File: src/rtl/stack_lifo.sv
// Parameterised LIFO stack with occupancy tracking, sticky overflow/underflow
// flags and an optional circular mode that overwrites the oldest entry.
module stack_lifo #(
  parameter int WIDTH = 12,
  parameter int DEPTH = 4,
  parameter int WRAP  = 0,
  localparam int CW   = $clog2(DEPTH + 1)
) (
  input  logic             clk,
  input  logic             rst,
  input  logic             push,
  input  logic             pop,
  input  logic [WIDTH-1:0] d,
  input  logic             clr_err,
  output logic [WIDTH-1:0] q,
  output logic             empty,
  output logic             full,
  output logic [CW-1:0]    count,
  output logic             overflow,
  output logic             underflow
);

  localparam int            PW      = $clog2(DEPTH);
  localparam logic [PW-1:0] LAST    = PW'(DEPTH - 1);
  localparam bit            WRAP_EN = (WRAP != 0);

  logic [WIDTH-1:0] r_mem [DEPTH];
  logic [PW-1:0]    r_wp;
  logic [CW-1:0]    r_count;
  logic [WIDTH-1:0] r_q;
  logic             r_ovf;
  logic             r_udf;

  logic          w_empty;
  logic          w_full;
  logic [PW-1:0] w_wp_inc;
  logic [PW-1:0] w_wp_dec;
  logic [PW-1:0] w_wp_dec2;
  logic          w_push_new;
  logic          w_replace;
  logic          w_pop_ok;
  logic          w_set_ovf;
  logic          w_set_udf;
  logic          w_we;
  logic [PW-1:0] w_waddr;

  assign w_empty = (r_count == '0);
  assign w_full  = (r_count == CW'(DEPTH));

  // Explicit compare-and-wrap: DEPTH need not be a power of two.
  assign w_wp_inc  = (r_wp == LAST)     ? '0   : r_wp + PW'(1);
  assign w_wp_dec  = (r_wp == '0)       ? LAST : r_wp - PW'(1);
  assign w_wp_dec2 = (w_wp_dec == '0)   ? LAST : w_wp_dec - PW'(1);

  // Push+pop on an empty stack degrades to a plain push; on a non-empty
  // stack it replaces the top without touching pointer or count.
  assign w_push_new = push & (~pop | w_empty) & (~w_full | WRAP_EN);
  assign w_replace  = push & pop & ~w_empty;
  assign w_pop_ok   = pop & ~push & ~w_empty;
  assign w_set_ovf  = push & ~pop & w_full & ~WRAP_EN;
  assign w_set_udf  = pop & ~push & w_empty;

  assign w_we    = w_push_new | w_replace;
  assign w_waddr = w_replace ? w_wp_dec : r_wp;

  // NOTE: storage carries no reset; validity is tracked by r_count alone,
  // which keeps the array a plain register file without reset fan-out.
  always_ff @(posedge clk) begin
    if (w_we) r_mem[w_waddr] <= d;
  end

  // NOTE: all state uses non-blocking assignments so every register samples
  // the pre-edge values of its peers, regardless of statement order.
  always_ff @(posedge clk or posedge rst) begin
    if (rst) begin
      r_wp    <= '0;
      r_count <= '0;
      r_q     <= '0;
      r_ovf   <= 1'b0;
      r_udf   <= 1'b0;
    end else begin
      if (w_push_new) begin
        r_wp <= w_wp_inc;
        if (!w_full) r_count <= r_count + CW'(1);
        r_q  <= d;
      end else if (w_replace) begin
        r_q <= d;
      end else if (w_pop_ok) begin
        r_wp    <= w_wp_dec;
        r_count <= r_count - CW'(1);
        r_q     <= (r_count == CW'(1)) ? '0 : r_mem[w_wp_dec2];
      end
      // A new error in the same cycle as clr_err keeps the flag set.
      r_ovf <= w_set_ovf | (r_ovf & ~clr_err);
      r_udf <= w_set_udf | (r_udf & ~clr_err);
    end
  end

  assign q         = r_q;
  assign empty     = w_empty;
  assign full      = w_full;
  assign count     = r_count;
  assign overflow  = r_ovf;
  assign underflow = r_udf;

endmodule

File: config.mk
export PLATFORM = ihp-sg13g2
export DESIGN_NAME = stack_lifo
export DESIGN_NICKNAME = d
export VERILOG_FILES = /design/src/rtl/stack_lifo.sv
export SDC_FILE = /design/constraint.sdc
export NUM_CORES = 1
export LEC_CHECK = 0
export ABC_AREA = 1
export BUFFER_PORTS_ARGS = -buffer_cell sg13g2_buf_4
export CORE_ASPECT_RATIO = 1.25
export CORE_MARGIN = 30
export CORE_UTILIZATION = 59
export CTS_CLUSTER_SIZE = 4
export DETAILED_ROUTE_END_ITERATION = 8
export GPL_ROUTABILITY_DRIVEN = 0
export GPL_TIMING_DRIVEN = 0
export PLACE_DENSITY = 0.93
export SYNTH_ARGS = -nofsm -noshare
export SYNTH_HDL_FRONTEND = slang
export SYNTH_SLANG_ARGS = --single-unit
export TNS_END_PERCENT = 1
File: constraint.sdc
create_clock -name clk -period 1.4 [get_ports clk]
set_clock_uncertainty 0.2 [all_clocks]
set_input_delay 0.14 -clock clk [delete_from_list [all_inputs] [get_ports clk]]
set_output_delay 0.14 -clock clk [all_outputs]
set_load 0.02 [all_outputs]
# Word level (Yosys, flattened, before mapping)
# Memory sizes are Yosys's and may differ from the RTL's.
# Index checks and enable logic that the tools add are counted.
[op_classes]
n_addsub = 5
eq_ne = 5
muxes = 17
bitwise = 20
reduce_logical = 7
[ops]
columns = ["operator", "count"]
rows = [
  ["2-to-1 mux 12 bit", 4],
  ["2-to-1 mux 2 bit", 7],
  ["2-to-1 mux 3 bit", 4],
  ["bitwise AND 1 bit", 11],
  ["inverter 1 bit", 5],
  ["logical NOT 2 bit", 2],
  ["inequality test 2 bit (second input constant)", 2],
  ["OR 1 bit", 4],
  ["subtractor 2 x 1 -> 2 bit (second input constant)", 2],
  ["adder 3 x 1 -> 3 bit (second input constant)", 1],
  ["equality test 3 x 1 -> 1 bit (second input constant)", 1],
  ["equality test 3 bit (second input constant)", 1],
  ["logical NOT 3 bit", 1],
  ["AND reduction 3 bit", 1],
  ["nonzero test 3 bit", 1],
  ["subtractor 3 x 1 -> 3 bit (second input constant)", 1],
  ["adder 2 x 1 -> 2 bit (second input constant)", 1],
  ["equality test 2 bit (second input constant)", 1],
  ["2-to-1 mux 1 bit", 2],
  ["AND reduction 2 bit", 1],
  ["nonzero test 2 bit", 1],
]
[word_totals]
ff_bits = 19
mem_bits_rw = 48
in_bits = 17
word_cells = 60
memories = 1
[memory_table]
columns = ["name", "words", "word_bits", "read_ports", "rd_ports_with_merged_regs", "wr", "line_no", "rtl"]
rows = [
  ["r_mem", 4, 12, 1, 0, 1, "27", "logic [WIDTH-1:0] r_mem [DEPTH];"],
]

# Longest topological paths before layout
# Gate-level depths: netlist of run 1.
# An unclocked memory read counts as a cell.
[depth]
ltp_word = 9
ltp_mapped = 10
ltp_nobuf = 9

# Worst setup path after synthesis of run 1
# OpenSTA, ideal clock, no wires.
[synth_timing]
kind = "reg2reg"
from = "register r_count[0] (netlist: count[0])"
to = "memory r_mem[3][2]"
arrival_ns = 1.042
path_slack_ns = 0.040
path_stages_with_launch = 10
path_buffers = 2
path_cell_list = "dfrbpq_1 nor2_2 nand2_1 inv_1 a21oi_2 buf_2 nand3_1 buf_4 nand2_2 nand2_2"
[synth_between]
elab_cells_between_ends = 12
[synth_lines]
columns = ["item", "line_no", "rtl"]
rows = [
  ["start, declared", "29", "logic [CW-1:0] r_count;"],
  ["start signal, assigned", "84", "if (!w_full) r_count <= r_count + CW'(1);"],
  ["start signal, assigned", "90", "r_count <= r_count - CW'(1);"],
  ["equality test 3 bit", "48", "assign w_full = (r_count == CW'(DEPTH));"],
  ["via full", "17", "output logic full,"],
  ["inverter 1 bit", "57", "assign w_push_new = push & (~pop | w_empty) & (~w_full | WRAP_EN);"],
  ["bitwise AND 1 bit", "57", ""],
  ["OR 1 bit", "63", "assign w_we = w_push_new | w_replace;"],
  ["2-to-1 mux 1 bit", "69", "if (w_we) r_mem[w_waddr] <= d;"],
  ["2-to-1 mux 1 bit (implied by the code)", "69", ""],
  ["end, declared", "27", ""],
]
# The timed path passes the listed nets, and every way through them passes these cells.

# Worst setup path after layout of run 1
[layout_timing]
from = "register r_count[1] (netlist: count[1])"
to = "memory r_mem[3][7]"
[layout_between]
elab_chain_len = 7
elab_cells_between_ends = 12
[layout_rtl]
columns = ["item", "line_no", "rtl"]
rows = [
  ["logical NOT 3 bit", "47", "assign w_empty = (r_count == '0);"],
  ["OR 1 bit", "57", ""],
  ["bitwise AND 1 bit (2 in series)", "57", ""],
  ["OR 1 bit", "63", ""],
  ["2-to-1 mux 1 bit", "69", ""],
  ["2-to-1 mux 1 bit (implied by the code)", "69", ""],
]
# Parallel ways exist; a longest one is shown, timed or not.

==> results.py, run 1 <==
metrics = {
    "power": {
        "peakVddDrop_mv": 12.0,
        "cell_pwr_density_nw_per_um2": 1150,
        "total_power_mw": 11.2,
        "power.leakage_nw": 211,
    },
    "clock_tree": {
        "ctsRootBufferMaster": "buf_4",
        "clock_sink_count": 67,
        "htree_levels": 4,
        "tritoncts_clock_tree": "done",
        "insertion_delay_to_the_later_sink_of_the_worst_skew_pair_ns": 0.34,
        "clk_pin_slew_worst_paths_ns": 0.04,
        "cts_buffers": 17,
        "clk_path_buf_depth": 2,
    },
    "timing": {
        "slew_viol_final": 0,
        "fmax_ghz": 0.602,
        "hold_slack_ns": 0.0841,
        "number_of_max_fanout_violations_in_the_final_report": 1,
        "worst_slew_pin_slew_ns": 0.309,
        "finalWorstSetupSlack_ns": -0.261,
        "max-slew-margin-rel": 0.877,
        "rsz0062_at_grt": "yes",
        "fin_crit_ns": 1.66,
        "hold_violations": 0,
        "period_share": 1.19,
        "setup_violation_total_in_the_final_timing_report": 66,
    },
    "global_routing": {
        "grt_overflow_total": 0,
        "grt_max_degree": 17,
        "grt_first_pass_wirelength_um": 33200,
        "grt_antenna_before_repair": 0,
        "first_global_vias": 4305,
        "grt_util_all_layers": 0.112,
    },
    "critical_path": {
        "crit_type": "reg -> reg",
        "arrival_ns": 1.69,
        "critPathLaunchType": "flip-flop",
        "crit_slowest_cell": "dfrbpq_2",
        "max_stage_delay_ns": 0.19,
        "worstPathMaxFanout": 8,
        "required_ns": 1.43,
        "critical_path.endpoint_type": "flip-flop",
        "worst_path_cell_trace": "nor2_2 -> nand2_2 -> nand3_1 -> buf_2 -> nand2_2 -> nand2_2 -> buf_1 -> buf_4 -> buf_8 -> nand3_1 -> nand2_2",
        "crit_path_frequent_cell": "nand2_2",
    },
    "synth": {
        "post-synth-top-count-cell": "nand2_1",
        "ys_types": 22,
        "synth_top_area_share": 0.489,
        "synth_top_area_cell": "dfrbpq_1",
        "ys_seq_elements": 67,
        "yosysWarnings": 1,
        "netlist_area_um2": 6710,
        "post_synth_main_area_contributors": "dfrbpq_1 49%, nand2_1 14%, nand3_1 13%",
        "post_synth_inst_count": 453,
        "most_instantiated_cells_after_synthesis": "128 x nand2_1, 93 x nand3_1, 67 x dfrbpq_1, 54 x nand2_2, 26 x nor2_1",
        "leading_register_cell_type_out_of_synthesis": "dfrbpq_1",
        "post_synth.cell_area_avg_um2": 14.8,
        "fraction_of_the_yosys_area_taken_by_sequential_cells": 0.489,
    },
    "finish": {
        "layout.core_utilization": 0.876,
        "drive_above_1_share": 0.331,
        "num_antenna_cells": 0,
        "num-fill-cells": 250,
        "syn2layout_area_growth_pct": 45.4,
        "final_nets": 676,
        "area_of_all_placed_cells_without_fillers_um2": 9760,
        "combined_area_of_the_multi_input_logic_cells_um2": 3100,
        "area.sequential_um2": 3290,
    },
    "placed_design": {
        "hpwl_um": 11500,
        "count_of_buffers_from_port_buffering": 34,
        "post-place-ws_ns": -0.434,
        "placedInstanceArea_um2": 7760,
    },
    "run": {
        "max_cap_viol_count": 0,
    },
    "floorplan": {
        "die_h_um": 179,
        "initial_utilization": 0.602,
        "core-area_um2": 11100,
        "fp.dieW_um": 155,
        "nWellTaps": 0,
        "boundaryPins": 36,
        "die-area_um2": 27800,
        "rows": 31,
    },
    "worst_hold_path": {
        "hp-class": "in -> async",
    },
    "drt": {
        "dr.first_iter.drc_count": 613,
        "routed-via-count": 4801,
        "detail_route.wl_per_cell_um": 39.0,
        "detailedRoute.firstPassIterationCount": 4,
        "detail_route.wirelength_um": 26100,
        "routed_via_density": 7.17,
        "ant_nets": 0,
        "drc_markers": 0,
    },
    "run_status": {
        "run_status": "finished, violations left",
        "violations": "max-fanout violations, negative setup slack",
    },
}
-- power breakdown --
| group | switching (mW) | internal (mW) |
|---|---|---|
| logic | 2.95 | 2.33 |
| registers | 0.507 | 3.87 |
| clock network | 0.648 | 0.891 |
-- timing repair --
action,4_1_cts,5_1_grt
pin swaps,24,38
setup buffers,39,27
hold buffers,15,0
setup endpoints to repair,61,67
gates resized for setup,92,55
hold endpoints to repair,62,0
-- cells by family after synthesis --
logic type | after synthesis | share of synthesized area
AND/OR/NAND/NOR | 321 | 0.409
other | 1 | 0.00108
flip-flops | 67 | 0.489
buffers and inverters | 42 | 0.0668
AO/OA/AOI/OAI | 18 | 0.0251
XOR/XNOR | 4 | 0.00865
-- final cells by class --
| cell class | instances | area share |
|---|---|---|
| sequential | 67 | 0.337 |
| clock buffer | 17 | 0.0402 |
| buffer | 26 | 0.0424 |
| multi-input combinational | 343 | 0.317 |
| inverter | 14 | 0.0108 |
| tie | 48 | 0.0357 |
| timing repair buffer | 142 | 0.209 |
| clock inverter | 13 | 0.00725 |
-- registers in the layout, indices dropped and copies added (netlist names) --
register,cells
q,12
underflow,1
r_mem,48
r_wp,2
overflow,1
count,3
-- path summary, 6_finish.rpt --
path                       cells after the start  slack, ns         from           to
min reg2reg                                    2       0.10  r_mem[1][5]  r_mem[1][5]
max reg2reg                                   11      -0.26     count[1]  r_mem[3][7]
min                                            3       0.08          rst     count[2]
min in group clk                               2       0.10  r_mem[1][5]  r_mem[1][5]
max                                           11      -0.26     count[1]  r_mem[3][7]
max in group asynchronous                      4       0.55          rst        q[10]
-- routing by layer --
| metal | vias to the layer above | GRT usage | wire [um] | share of wire |
|---|---|---|---|---|
| Metal1 | 1883 | - | - | - |
| Metal2 | 2217 | 0.291 | 10400 | 0.40 |
| Metal3 | 670 | 0.143 | 9600 | 0.37 |
| Metal4 | 31 | 0.0356 | 5960 | 0.23 |
| Metal5 | - | 0 | 204 | 0.0078 |
-- stage by stage --
stage / TNS, ns / std cells
after floorplan: 0 / 500
after global placement: -4.14 / 534
after detailed placement: -18.94 / 564
after CTS: -1.05 / 648
after global routing: -14.79 / 670
final: -12.19 / 670
-- critical path, delay by kind of cell (launching register included) --
family        cells  cell delay (ns)
simple gates      7             0.70
flops             1             0.19
buf+inv           4             0.45
-- placed cells by master, fill, tap and decap left out, drive strengths merged --
master,n
nor2,30
dlygate4sd3,14
inv,27
nand3b,1
o21ai,5
buf,170
nand3,93
dfrbpq,67
nand2,182
xor2,1
tiehi,48
and2,1
a21oi,13
nor2b,12
xnor2,3
nand4,2
dlygate4sd2,1
No activity file was read; power rests on OpenSTA's default activity.
==> inputs of run 2 (changes only) <==
SETUP_SLACK_MARGIN = 0.02   (was default)
SLEW_MARGIN = 20   (was default)
==> results.py, run 2 (synthesis results as in run 1) <==
metrics = {
    "run_status": {
        "run_status": "finished, violations left",
        "violations": "max-fanout violations, negative setup slack",
    },
    "drt": {
        "detail_route.wl_per_cell_um": 38.3,
        "metal4WireLength_um": 5600,
        "detail_route.wirelength_um": 25300,
        "ant_nets": 0,
        "drc_markers": 0,
        "detailedRoute.firstPassIterationCount": 5,
        "dr.first_iter.drc_count": 545,
        "routed_via_density": 7.09,
        "metal3RoutedLength_um": 9050,
        "routed-via-count": 4685,
        "metal2_length_um": 10500,
    },
    "floorplan": {
        "rows": 31,
        "core-area_um2": 11100,
        "fp.dieW_um": 155,
        "initial_utilization": 0.602,
        "die_h_um": 179,
        "die-area_um2": 27800,
        "boundaryPins": 36,
        "nWellTaps": 0,
    },
    "finish": {
        "syn2layout_area_growth_pct": 46.3,
        "largest_register_ffs": 48,
        "layout.core_utilization": 0.882,
        "final_cell_mix": "94 x nand2_2, 93 x nand3_1, 88 x nand2_1",
        "drive_above_1_share": 0.377,
        "num_antenna_cells": 0,
        "mostFrequentLayoutCell": "nand2_2",
        "largest_register": "r_mem",
        "final_nets": 667,
        "area_of_all_placed_cells_without_fillers_um2": 9820,
    },
    "critical_path": {
        "required_ns": 1.42,
        "crit_type": "reg -> reg",
        "worstRegToRegCells": 11,
        "worstSetupPathDepth": 11,
        "critical_path.endpoint_type": "flip-flop",
        "arrival_ns": 1.70,
        "worst_path_cell_trace": "inv_8 -> nand2_2 -> nand2_2 -> nor2_2 -> nand2_1 -> nand2_2 -> nand3_1 -> buf_4 -> buf_16 -> nand2_2 -> nand2_2",
        "critPathBufInv": 3,
        "max_stage_delay_ns": 0.25,
        "worstPathMaxFanout": 8,
        "crit_path_frequent_cell": "nand2_2",
        "crit_slowest_cell": "dfrbpq_2",
        "timing.critical_path.max_delay_family": "simple AND/OR/NAND/NOR gates",
        "critPathLaunchType": "flip-flop",
    },
    "timing": {
        "slew_viol_final": 0,
        "finalWorstSetupSlack_ns": -0.276,
        "setup_violation_total_in_the_final_timing_report": 62,
        "fin_crit_ns": 1.68,
        "hold_slack_ns": 0.0642,
        "hold_violations": 0,
        "max-slew-margin-rel": 0.885,
        "number_of_max_fanout_violations_in_the_final_report": 1,
        "fmax_ghz": 0.597,
        "worst_slew_pin_slew_ns": 0.289,
        "period_share": 1.20,
        "rsz0062_at_grt": "yes",
    },
    "global_routing": {
        "grt_first_pass_wirelength_um": 32100,
        "grt_util_all_layers": 0.107,
        "grt_antenna_before_repair": 0,
        "grt_max_degree": 17,
        "first_global_vias": 4217,
        "grt_overflow_total": 0,
    },
    "placed_design": {
        "post-place-ws_ns": -0.434,
        "placedInstanceArea_um2": 7760,
        "hpwl_um": 11500,
        "count_of_buffers_from_port_buffering": 34,
    },
    "clock_tree": {
        "tritoncts_clock_tree": "done",
        "insertion_delay_to_the_later_sink_of_the_worst_skew_pair_ns": 0.34,
        "htree_levels": 4,
        "ctsRootBufferMaster": "buf_4",
        "cts_buffers": 17,
        "clk_pin_slew_worst_paths_ns": 0.04,
        "clock_sink_count": 67,
        "clk_path_buf_depth": 2,
    },
    "power": {
        "cell_pwr_density_nw_per_um2": 1150,
        "total_power_mw": 11.3,
        "peakVddDrop_mv": 12.7,
        "power.leakage_nw": 214,
    },
    "run": {
        "max_cap_viol_count": 0,
    },
    "worst_hold_path": {
        "hp-class": "in -> async",
    },
}
## run 2: timing repair
action | in CTS | in global routing
pin swaps | 25 | 29
setup buffers | 39 | 17
endpoints found under the setup margin | 61 | 66
endpoints found under the hold margin | 62 | 0
gates resized for setup | 96 | 82
hold buffers | 15 | 0
## run 2: worst paths after layout
kind / startpoint / end / slack [ns]
worst max register to register: count[2] / r_mem[3][6] / -0.28
worst min-delay path: rst / count[2] / 0.06
worst min register to register: r_mem[1][4] / r_mem[1][4] / 0.09
min in group clk: push / count[1] / 0.09
max in group asynchronous: rst / q[8] / 0.58
worst max-delay path: count[2] / r_mem[3][6] / -0.28
## run 2: cell type report
type / instances / area [um^2]
Sequential cell: 67 / 3290
Timing Repair Buffer: 131 / 2010
Buffer: 28 / 412
Fill cell: 230 / 1320
Multi-Input combinational cell: 343 / 3190
Inverter: 14 / 109
Clock buffer: 17 / 392
Tie cell: 48 / 348
Clock inverter: 13 / 70.8
## run 2: stage by stage
step,cells,TNS (ns)
after floorplan,500,0
after global placement,534,-4.14
after detailed placement,564,-18.94
after CTS,648,-1.02
after global routing,661,-13.17
final,661,-10.66
## run 2: tightest hold or removal path, stage by stage
cell	delay (ns)
buf_4	0.06
inv_1	0.03
buf_1	0.22
## run 2: metal layers
layer / part of all wire / global-route usage / up-vias
Metal1: - / - / 1875
Metal5: 0.0064 / 0 / -
Metal3: 0.36 / 0.136 / 619
Metal2: 0.41 / 0.282 / 2172
Metal4: 0.22 / 0.0308 / 19
## run 2: power by group
part | switching, mW | internal, mW | total, mW
Combinational | 2.95 | 2.41 | 5.36
Clock | 0.667 | 0.891 | 1.56
Sequential | 0.495 | 3.87 | 4.36
